$ cat src/rtl/mdu_pkg.sv
// Shared definitions for the iterative multiply/divide unit.
//   - op encodings driven on mdu_iterative.op
//   - FSM state type
//   - iteration counter width helper
package mdu_pkg;

   localparam logic [1:0] OP_MUL   = 2'b00;  // low half of A*B
   localparam logic [1:0] OP_MULHU = 2'b01;  // high half of A*B
   localparam logic [1:0] OP_DIVU  = 2'b10;  // A / B
   localparam logic [1:0] OP_REMU  = 2'b11;  // A % B

   typedef enum logic [2:0] {
      StIdle,
      StMul,
      StDiv,
      StWrite,
      StFin
   } mdu_state_e;

   // Counter must be able to hold DATA_WIDTH itself.
   function automatic int unsigned cnt_width(input int unsigned width);
      return $clog2(width + 1);
   endfunction

endpackage

$ cat src/rtl/mdu_step.sv
// One iteration of the multiply/divide datapath, purely combinational.
// A single adder is shared: it adds B for shift-add multiply and subtracts B
// (via inverted operand and carry-in) for restoring division.
//   is_div  in   0: multiply step, 1: divide step
//   acc_hi  in   hi (multiply) or partial remainder R (divide), DATA_WIDTH+1 bits
//   acc_lo  in   lo (multiply) or quotient Q (divide)
//   b       in   multiplicand / divisor
//   nxt_hi  out  next hi / R
//   nxt_lo  out  next lo / Q
module mdu_step #(
   parameter int unsigned DATA_WIDTH = 32
) (
   input  logic                  is_div,
   input  logic [DATA_WIDTH:0]   acc_hi,
   input  logic [DATA_WIDTH-1:0] acc_lo,
   input  logic [DATA_WIDTH-1:0] b,
   output logic [DATA_WIDTH:0]   nxt_hi,
   output logic [DATA_WIDTH-1:0] nxt_lo
);

   localparam int unsigned W = DATA_WIDTH;

   logic [W:0]   opa;
   logic [W+1:0] opb;
   logic         cin;
   logic [W+1:0] sum;
   logic [W:0]   mul_src;

   // R never exceeds the divisor, so its top bit is always zero before the shift.
   logic unused_r_msb;
   assign unused_r_msb = acc_hi[W];

   always_comb begin
      if (is_div) begin
         opa = {acc_hi[W-1:0], acc_lo[W-1]};  // {R,Q} << 1, upper part
         opb = ~{2'b00, b};
         cin = 1'b1;
      end else begin
         opa = {1'b0, acc_hi[W-1:0]};
         opb = {2'b00, b};
         cin = 1'b0;
      end
      sum = {1'b0, opa} + opb + {{(W + 1){1'b0}}, cin};

      mul_src = acc_lo[0] ? sum[W:0] : opa;

      if (is_div) begin
         // sum[W+1] set means the trial subtraction went negative: restore.
         if (!sum[W+1]) begin
            nxt_hi = sum[W:0];
            nxt_lo = {acc_lo[W-2:0], 1'b1};
         end else begin
            nxt_hi = opa;
            nxt_lo = {acc_lo[W-2:0], 1'b0};
         end
      end else begin
         nxt_hi = {1'b0, mul_src[W:1]};
         nxt_lo = {mul_src[0], acc_lo[W-1:1]};
      end
   end

endmodule

$ cat src/rtl/mdu_iterative.sv
// Iterative unsigned multiply/divide unit writing back through the
// register_file write port.
//   clk, rst_n         clock, asynchronous active-low reset
//   start, op          request (sampled only when idle) and operation
//   rs1_data, rs2_data operand A / dividend, operand B / divisor
//   rd_addr            destination register (0 means no write-back)
//   busy, done         busy from accept to done; done is a one-cycle pulse
//   wr_en, wr_addr,
//   wr_data, wr_ack    register_file write handshake
module mdu_iterative
   import mdu_pkg::*;
#(
   parameter int unsigned DATA_WIDTH = 32,
   parameter int unsigned ADDR_WIDTH = 5
) (
   input  logic                  clk,
   input  logic                  rst_n,
   input  logic                  start,
   input  logic [1:0]            op,
   input  logic [DATA_WIDTH-1:0] rs1_data,
   input  logic [DATA_WIDTH-1:0] rs2_data,
   input  logic [ADDR_WIDTH-1:0] rd_addr,
   output logic                  busy,
   output logic                  done,
   output logic                  wr_en,
   output logic [ADDR_WIDTH-1:0] wr_addr,
   output logic [DATA_WIDTH-1:0] wr_data,
   input  logic                  wr_ack
);

   localparam int unsigned CntW = cnt_width(DATA_WIDTH);

   mdu_state_e            state_q, state_d;
   logic [1:0]            op_q, op_d;
   logic [ADDR_WIDTH-1:0] addr_q, addr_d;
   logic [DATA_WIDTH-1:0] b_q, b_d;
   logic [DATA_WIDTH:0]   hi_q, hi_d;
   logic [DATA_WIDTH-1:0] lo_q, lo_d;
   logic [CntW-1:0]       cnt_q, cnt_d;
   logic [DATA_WIDTH-1:0] wr_data_q, wr_data_d;

   logic [DATA_WIDTH:0]   step_hi;
   logic [DATA_WIDTH-1:0] step_lo;
   logic [DATA_WIDTH-1:0] result;

   mdu_step #(
      .DATA_WIDTH(DATA_WIDTH)
   ) u_step (
      .is_div(op_q[1]),
      .acc_hi(hi_q),
      .acc_lo(lo_q),
      .b     (b_q),
      .nxt_hi(step_hi),
      .nxt_lo(step_lo)
   );

   // Result of the final iteration, latched into wr_data on the last step.
   always_comb begin
      case (op_q)
         OP_MUL:   result = step_lo;
         OP_MULHU: result = step_hi[DATA_WIDTH-1:0];
         OP_DIVU:  result = step_lo;
         default:  result = step_hi[DATA_WIDTH-1:0];
      endcase
   end

   always_comb begin
      state_d   = state_q;
      op_d      = op_q;
      addr_d    = addr_q;
      b_d       = b_q;
      hi_d      = hi_q;
      lo_d      = lo_q;
      cnt_d     = cnt_q;
      wr_data_d = wr_data_q;

      case (state_q)
         StIdle: begin
            if (start) begin
               op_d   = op;
               addr_d = rd_addr;
               b_d    = rs2_data;
               lo_d   = rs1_data;
               hi_d   = '0;
               cnt_d  = CntW'(DATA_WIDTH);
               if (op[1] && (rs2_data == '0)) begin
                  // Divide by zero: quotient all-ones, remainder = dividend.
                  wr_data_d = op[0] ? rs1_data : '1;
                  state_d   = (rd_addr == '0) ? StFin : StWrite;
               end else begin
                  state_d = op[1] ? StDiv : StMul;
               end
            end
         end
         StMul, StDiv: begin
            hi_d  = step_hi;
            lo_d  = step_lo;
            cnt_d = cnt_q - CntW'(1);
            if (cnt_q == CntW'(1)) begin
               wr_data_d = result;
               state_d   = (addr_q == '0) ? StFin : StWrite;
            end
         end
         StWrite: begin
            if (wr_ack) state_d = StFin;
         end
         StFin: begin
            state_d = StIdle;
         end
         default: begin
            state_d = StIdle;
         end
      endcase
   end

   always_ff @(posedge clk or negedge rst_n) begin
      if (!rst_n) begin
         state_q   <= StIdle;
         op_q      <= '0;
         addr_q    <= '0;
         b_q       <= '0;
         hi_q      <= '0;
         lo_q      <= '0;
         cnt_q     <= '0;
         wr_data_q <= '0;
      end else begin
         state_q   <= state_d;
         op_q      <= op_d;
         addr_q    <= addr_d;
         b_q       <= b_d;
         hi_q      <= hi_d;
         lo_q      <= lo_d;
         cnt_q     <= cnt_d;
         wr_data_q <= wr_data_d;
      end
   end

   // Outputs decode directly from state so an async reset clears them at once.
   assign busy    = (state_q != StIdle);
   assign done    = (state_q == StFin);
   assign wr_en   = (state_q == StWrite);
   assign wr_addr = addr_q;
   assign wr_data = wr_data_q;

endmodule

$ cat config.mk
export PLATFORM = asap7
export DESIGN_NAME = mdu_iterative
export DESIGN_NICKNAME = d
export VERILOG_FILES = /design/src/rtl/mdu_pkg.sv /design/src/rtl/mdu_step.sv /design/src/rtl/mdu_iterative.sv
export SDC_FILE = /design/constraint.sdc
export NUM_CORES = 1
export LEC_CHECK = 0
export BUFFER_PORTS_ARGS = -buffer_cell BUFx2_ASAP7_75t_R
export CORE_ASPECT_RATIO = 0.75
export CORE_MARGIN = 1.5
export CORE_UTILIZATION = 42
export CORNER = BC
export DETAILED_ROUTE_END_ITERATION = 16
export SETUP_SLACK_MARGIN = 50.0
export SLEW_MARGIN = 20
export SYNTH_ARGS = -nofsm -noshare
export SYNTH_HDL_FRONTEND = slang
export SYNTH_SLANG_ARGS = --single-unit
$ cat constraint.sdc
# times in ps, capacitances in fF
create_clock -name clk -period 570 [get_ports clk]
set_input_delay 28.5 -clock clk [delete_from_list [all_inputs] [get_ports clk]]
set_output_delay 28.5 -clock clk [all_outputs]
set_load 1 [all_outputs]
After elaboration in Yosys (flattened, before gate mapping)
Cells that the tools add are included.
{ "totals": {"out_inout_bits": 40, "register_bits": 144} }
{ "classes": {"add_sub_neg": 3, "muxes": 28, "n_reduce_logical": 14, "bitwise_logic": 1, "n_eq_ne": 10} }
{ "op_table": {"columns": ["operator", "n"], "rows": [
  ["2-to-1 mux 32 bit", 10],
  ["case mux 32 bit (2 select lines)", 3],
  ["2-to-1 mux 33 bit", 2],
  ["adder 33 x 34 -> 34 bit", 1],
  ["adder 34 x 1 -> 34 bit", 1],
  ["2-to-1 mux 34 bit", 1],
  ["inverter 32 -> 34 bit", 1],
  ["logical NOT 32 bit", 1],
  ["2-to-1 mux 3 bit", 6],
  ["case mux 6 bit (2 select lines)", 1],
  ["logical NOT 5 bit", 2],
  ["case mux 3 bit (3 select lines)", 1],
  ["== test 3 x 2 -> 1 bit (second input constant)", 2],
  ["== test 6 x 1 -> 1 bit (second input constant)", 1],
  ["2-to-1 mux 6 bit", 1],
  ["inequality test 2 bit (second input constant)", 3],
  ["subtractor 6 x 1 -> 6 bit (second input constant)", 1],
  ["AND reduction 2 bit", 2],
  ["AND reduction 4 bit", 1],
  ["OR reduction 2 bit", 2],
  ["== test 3 x 1 -> 1 bit (second input constant)", 1],
  ["== test 3 bit (second input constant)", 1],
  ["logical NOT 3 bit", 1],
  ["AND reduction 3 bit", 1],
  ["8 further kinds", 9]
]} }

Logic depth before layout (Yosys ltp)
Gate-level depths: netlist (run 1).
{ "logic_depth": {"ltp_word": 9, "mapped_depth": 24} }

Cells and area by module
A second synthesis (run 1) with hierarchy kept.
{ "hier_totals": {"cells_unflattened": 1884, "hier_area_um2": 219.954} }
{ "by_module_without_submodules": {"columns": ["mod", "area_per_inst_um2", "cells_per_inst", "n_inst", "seq_area_each_um2"], "rows": [
  ["mdu_iterative", 110.895, 818, 1, 54.967],
  ["mdu_step", 109.058, 1066, 1, 0.000]
]} }

Worst setup path before layout (run 1)
OpenSTA, ideal clock, no wires.
{ "synth_timing": {"kind": "register to register", "startpoint": "register op_q[1]", "endpoint": "register wr_data_q[19], in the netlist wr_data[19]", "required_time_ps": 555.4, "stages_incl_launch_ff": 24, "path_slack_ps": 24.3, "setup_ps": 14.6, "synth_period_minus_slack_ps": 545.7, "t_arrival_ps": 531.1, "path_cell_list": "DFFASRHQNx1 -> BUFx6f -> BUFx4f -> BUFx3 -> BUFx3 -> BUFx2 -> BUFx2 -> BUFx2 -> BUFx2 -> BUFx2 -> AOI21x1 -> FAx1 -> INVx1 -> AND5x1 -> OA211x2 -> BUFx3 -> NOR2x1 -> OAI21x1 -> OA21x2 -> BUFx3 -> BUFx3 -> AO211x2 -> AND3x1 -> OA21x2"} }
{ "synth_via": {"elab_chain_cells": 8} }
{ "synth_lines": {"columns": ["item", "line", "source"], "rows": [
  ["from (decl)", "mdu_iterative.sv:34", "logic [1:0] op_q, op_d;"],
  ["from (signal assigned)", "mdu_iterative.sv:128", "op_q <= op_d;"],
  ["2-to-1 mux 33 bit / 2-to-1 mux 34 bit (equally long branches)", "mdu_step.sv:34", "if (is_div) begin"],
  ["adder 33 x 34 -> 34 bit", "mdu_step.sv:43", "sum = {1'b0, opa} + opb + {{(W + 1){1'b0}}, cin};"],
  ["adder 34 x 1 -> 34 bit", "mdu_step.sv:43", null],
  ["2-to-1 mux 33 bit / 2-to-1 mux 32 bit (equally long branches)", "mdu_step.sv:45, mdu_step.sv:49", null],
  ["2-to-1 mux 32 bit", "mdu_step.sv:47", "if (is_div) begin"],
  ["2-to-1 mux 32 bit (*)", "mdu_iterative.sv:59", "case (op_q)"],
  ["2-to-1 mux 32 bit (*)", "mdu_iterative.sv:99", "if (cnt_q == CntW'(1)) begin"],
  ["case mux 32 bit (2 select lines) (*)", "mdu_iterative.sv:77", "case (state_q)"],
  ["to (signal assigned)", "mdu_iterative.sv:134", "wr_data_q <= wr_data_d;"],
  ["to (decl)", "mdu_iterative.sv:40", "logic [DATA_WIDTH-1:0] wr_data_q, wr_data_d;"]
]} }
Every way passes the cells marked *; elsewhere a longest branch is shown, timed or not. The select of a mux whose other input is x is not followed.
A chain may end at the register's enable or synchronous reset.

Worst setup path in the final report (run 1)
{ "layout_timing": {"startpoint": "register op_q[1]", "endpoint": "register wr_data_q[30], in the netlist wr_data[30]"} }
The elaborated chain is that of the path after synthesis.

==> results.json, run 1 <==
{
  "cts_buffers": 17,
  "cap_violations": 0,
  "finalHoldViolCount": 0,
  "finClkSkew_ps": 6.062,
  "ys_warn_count": 1,
  "drt-initial-drc-count": 492,
  "row_count": 73,
  "finish.instance_area_um2": 249.1,
  "clock_sinks": 144,
  "synthFlopType": "DFFASRHQNx1",
  "place_congestion": 0.5985,
  "dr_wl_m3_mm": 3.144,
  "nets": 2177,
  "crit_type": "reg -> reg",
  "synthCells": 1867,
  "wl_per_cell_um": 2.738,
  "async_flop_share": 1.000,
  "gr-total-overflow": 0,
  "clock_path_buffers": 2,
  "final_cell_mix": "AO21x1 (253), BUFx2 (221), AND2x2 (166)",
  "io_pins": 115,
  "die_h_um": 23.02,
  "crit_arrival_ps": 554,
  "initial_core_util": 0.4267,
  "core-area_um2": 525.8,
  "route.detailed.drc": 0,
  "drt-m2-wl_mm": 2.403,
  "fin_crit_sh": 0.8938,
  "tns_ps": 0,
  "vias_per_cell": 8.263,
  "yosys.area.top_type_share": 0.2433,
  "r2r_cells": 12,
  "start_kind": "flop",
  "period_needed_ps": 509.5,
  "final_cells": 2297,
  "ys_ff_latch": 144,
  "drt_wl_total_mm": 6.289,
  "die_w_um": 29.69,
  "hp-start": "rs2_data[17]",
  "yosysSeqAreaShare": 0.2433,
  "avgSynthCellArea_um2": 0.1202,
  "antenna-diode-count": 0,
  "crit_path_end_kind": "flop",
  "clk_pin_slew_ps": 14,
  "holdPathStages": 4,
  "cts_resized": 0,
  "htree_levels": 4,
  "cts-root-buf": "BUFx8",
  "required_ps": 615,
  "syn_area_um2": 224.4,
  "dp_cells": 2157,
  "critPathMaxFanout": 76,
  "drtAntennaViolNets": 0,
  "status": "finished clean",
  "grt_max_degree": 86,
  "hold_path_class": "in -> reg",
  "rsz0062_at_grt": "no",
  "dieArea_um2": 683.3,
  "final_common_cell": "AO21x1",
  "fmax_mhz": 1963,
  "gr-usage-all-layers": 0.1068,
  "relSlewSlack": 0.2110,
  "tightest_slew_ps": 252.5,
  "place_area_um2": 233.1,
  "r2r-start": "op_q[1]",
  "wl_m4_um": 575,
  "r2r_slack_ps": 61,
  "insertion_delay_ps": 64,
  "firstDrtPassIters": 4,
  "drive_above_1_share": 0.3874,
  "yosysTopAreaCell": "DFFASRHQNx1",
  "drv_slew": 0,
  "grt_pass1_vias": 16810,
  "grt_pass1_wl_mm": 9.337,
  "cts_tree": "built",
  "synthToLayoutAreaGrowth_pct": 11.01,
  "dpl.hpwl_mm": 4.524,
  "r2r-end": "wr_data[30]",
  "synthTopCellsByArea": "DFFASRHQNx1 (24%), AO21x1 (9.9%), AND2x2 (6.5%)",
  "io_buffers": 114,
  "via_count": 18980,
  "synth_cell_types": 49,
  "finalSetupViolations": 0,
  "hold_path_end": "b_q[17]"
}
-- kinds of logic after synthesis --
group / synth area share
other cells: 0.0001949
simple gates: 0.2541
buf+inv: 0.08220
flops: 0.2433
fa+ha+maj: 0.002664
xor+xnor: 0.06160
compound gates: 0.3560
-- registers in the layout (all words and copies together), names as in the netlist --
signal	count
b_q	32
cnt_q	6
hi_q	32
lo_q	32
op_q	2
state_q	3
wr_addr	5
wr_data	32
-- worst max-delay path: stages, from the launching register on --
cell         delay (ps)
DFFASRHQNx1          57
BUFx6f               26
AND2x2               46
AO21x1               17
XNOR2x2              29
AND5x2               37
AOI211x1             23
AO33x2               37
AO21x2               50
OR5x1                43
AND4x1               17
AO221x1              24
AOI22x1              11
-- per-layer routing --
layer  vias to the layer above  global-route usage  part of all wire
M1                        6905                   -                 -
M2                       10780              0.2508              0.38
M3                        1149              0.2211              0.50
M4                         146             0.02515             0.091
M5                           0             0.02081             0.026
M6                           0                   0                 0
M7                           -                   0                 0
-- per-stage QoR --
step | setup slack (ps) | hold slack (ps) | util
after floorplan | 52.43 | 11.60 | -
after global placement | 97.93 | 38.41 | 0.4434
after detailed placement | 94.54 | 39.02 | 0.4434
after CTS | 94.48 | 0.06420 | 0.4737
after global routing | 66.99 | 1.435 | 0.4737
final | 60.51 | 2.535 | 0.4737
-- synth_stat cells (2+ instances only) --
library cell	number
AND2x2	166
AND3x1	61
AND4x1	31
AND5x1	2
AO211x2	5
AO21x1	253
AO21x2	3
AO221x1	13
AO222x2	3
AO22x1	13
AO31x2	4
AO32x1	11
AOI211x1	20
AOI21x1	46
AOI221x1	3
AOI22x1	9
BUFx2	142
BUFx3	16
BUFx4f	3
BUFx6f	4
DFFASRHQNx1	144
INVx1	123
INVx2	2
MAJx2	3
NAND2x1	114
NAND3x1	4
NOR2x1	100
NOR3x1	4
OA211x2	113
OA21x2	76
OA22x2	28
OA31x2	8
OAI21x1	76
OAI22x1	22
OR2x2	47
OR3x1	85
OR4x1	13
OR5x1	4
XNOR2x2	48
XOR2x2	36
-- area by class of cell --
type                    count  area [um2]
inverters                 125       5.526
repair buffers            238       17.89
clock inverters            11       1.939
fillers                  2879       276.7
flip-flops and latches    144       54.59
clock buffers              21       6.124
multi-input cells        1431       151.4
well taps                 183       5.336
tie cells                 144       6.299
-- how the worst max path moves through the flow --
stage	start	to	slack, ps	cells past startpoint
2_1_floorplan	op_q[1]	wr_data[19]	52	23
3_3_place_gp	op_q[1]	wr_data[30]	98	14
3_5_place_dp	op_q[1]	wr_data[30]	95	14
4_1_cts	op_q[1]	wr_data[30]	94	14
5_1_grt	op_q[1]	wr_data[30]	67	14
6_report	op_q[1]	wr_data[30]	61	12
-- timing repair --
| item | CTS | global route |
|---|---|---|
| hold endpoints to repair | 91 | 0 |
| setup buffers | 0 | 0 |
| hold buffers | 108 | 0 |
Power of run 1 is not shown: default switching activity piles up to over one toggle a cycle in this logic, so the estimate is an artifact.
==> run 2, diff against run 1 <==
--- a/config.mk
+++ b/config.mk
@@ -11,6 +11,7 @@
 export CORE_UTILIZATION = 42
 export CORNER = BC
 export DETAILED_ROUTE_END_ITERATION = 16
+export PLACE_DENSITY_LB_ADDON = 0.3
 export SETUP_SLACK_MARGIN = 50.0
 export SLEW_MARGIN = 20
 export SYNTH_ARGS = -nofsm -noshare
==> run 2 against run 1 <==
Against the previous run: the run now ends with max-slew violations, negative setup slack unresolved; design area down 0.33%; register-to-register slack worse by 170 ps; worst hold slack worse by 1.1 ps; utilization down 0.16 points; clock skew up 3.8 ps; worst setup slack worse by 170 ps; global-route usage down 0.11 points; routed wire length down 1.7%; die area unchanged; via count up 0.34%; non-clock buffer count unchanged; first-iteration DRC count up 21%; largest cell class unchanged.
==> results.json, run 2 (synthesis gave the netlist of run 1 again) <==
{
  "dpl.hpwl_mm": 4.395,
  "r2r_slack_ps": -111,
  "hp-start": "rs1_data[20]",
  "setup_ws_ps": -111.2,
  "final_cell_mix": "AO21x1 (253), BUFx2 (225), AND2x2 (166)",
  "final_common_cell": "AO21x1",
  "cts-root-buf": "BUFx8",
  "cap_violations": 0,
  "dieArea_um2": 683.3,
  "wl_m4_um": 605,
  "top_layer": "M6",
  "via_count": 19040,
  "relSlewSlack": -0.9895,
  "io_buffers": 114,
  "antenna-diode-count": 0,
  "die_h_um": 23.02,
  "row_count": 73,
  "hold_path_end": "lo_q[20]",
  "critPathMaxFanout": 237,
  "insertion_delay_ps": 66,
  "firstDrtPassIters": 4,
  "clock_sinks": 144,
  "clk_pin_slew_ps": 11,
  "pre_cts_slack_ps": 107.4,
  "drv_slew": 129,
  "required_ps": 615,
  "violations": "max-slew violations, negative setup slack",
  "drt_wl_total_mm": 6.185,
  "r2r-end": "wr_data[30]",
  "nets": 2177,
  "finalSetupViolations": 65,
  "grt_pass1_wl_mm": 9.291,
  "hold_path_class": "in -> reg",
  "io_pins": 115,
  "gr-total-overflow": 0,
  "status": "finished with violations",
  "cts_tree": "built",
  "r2r_cells": 12,
  "holdPathStages": 5,
  "grt_max_degree": 238,
  "fin_crit_sh": 1.195,
  "die_w_um": 29.69,
  "initial_core_util": 0.4267,
  "drt-m2-wl_mm": 2.286,
  "drt-initial-drc-count": 597,
  "dr_wl_m3_mm": 3.145,
  "crit_type": "reg -> reg",
  "rsz0062_at_grt": "no",
  "cts_resized": 0,
  "wl_per_cell_um": 2.693,
  "r2r-start": "op_q[1]",
  "htree_levels": 4,
  "crit_arrival_ps": 726,
  "cts_buffers": 17,
  "drive_above_1_share": 0.3874,
  "period_needed_ps": 681.2,
  "core-area_um2": 525.8,
  "finalHoldViolCount": 0,
  "tightest_slew_ps": 636.6,
  "place_congestion": 0.5853,
  "gr-usage-all-layers": 0.1057,
  "clock_path_buffers": 2,
  "synthToLayoutAreaGrowth_pct": 10.64,
  "crit_path_end_kind": "flop",
  "drtAntennaViolNets": 0,
  "finClkSkew_ps": 9.836,
  "route.detailed.drc": 0,
  "fmax_mhz": 1468,
  "grt_pass1_vias": 17150,
  "vias_per_cell": 8.291,
  "start_kind": "flop"
}
==> run 2: changes by cell type in the layout (fill, tap and decap cells not counted) <==
cell / delta
BUFx12: -1
BUFx2: +4
BUFx24: +1
BUFx3: -1
BUFx6f: -2
BUFx8: -1
CKINVDCx5p33: -2
CKINVDCx6p67: -1
INVx3: +3
INVx4: -1
INVx5: +1
==> run 2: layout make-up <==
type                       count  area [um2]
timing repair buffer         238       18.09
fill                        2788       277.5
clock buffer                  21       5.861
tap                          183       5.336
sequential                   144       54.59
multi-input combinational   1431       151.4
inverter                     125       5.526
tie                          144       6.299
clock inverter                11       1.181
==> run 2: stage by stage <==
step / TNS (ps) / utilization / instance area [um2] / hold WS, ps / instances
global placement: 0 / 0.4435 / 233.2 / 38.61 / 2155
floorplan: 0 / - / 230.7 / 11.60 / 2010
global route: 0 / 0.4722 / 248.3 / 1.990 / 2297
finish: -5072 / 0.4722 / 248.3 / 1.436 / 2297
detailed placement: 0 / 0.4435 / 233.2 / 38.74 / 2155
CTS: 0 / 0.4722 / 248.3 / 0.1224 / 2297
==> run 2: worst max-delay path, stage by stage, from the launching register on <==
cell,delay [ps]
DFFASRHQNx1,54
BUFx24,40
AND2x2,85
AO21x1,19
XNOR2x2,29
AND5x2,37
AOI211x1,22
AO33x2,36
AO21x2,53
OR5x1,41
AND4x1,19
AO221x1,24
AOI22x1,11
==> run 2: how the worst max path moves through the flow <==
stage               startpoint          end  slack [ps]  cells past startpoint
floorplan              op_q[1]  wr_data[19]          52                     23
global placement       op_q[1]  wr_data[30]         102                     12
detailed placement     op_q[1]  wr_data[30]         107                     12
CTS                    op_q[1]  wr_data[30]          99                     12
global route           op_q[1]  wr_data[30]          60                     12
finish                 op_q[1]  wr_data[30]        -111                     12
==> run 2: what timing repair did <==
action	4_1_cts	5_1_grt
setup buffers	0	0
endpoints found under the hold margin	66	0
hold buffers	110	0
==> run 2: per-layer routing <==
layer,vias to the layer above,GRT usage
M1,6905,-
M2,10670,0.2469
M3,1319,0.2223
M4,146,0.02243
M5,2,0.02000
M6,0,0
M7,-,0
Power of run 2 is left out for the same reason.
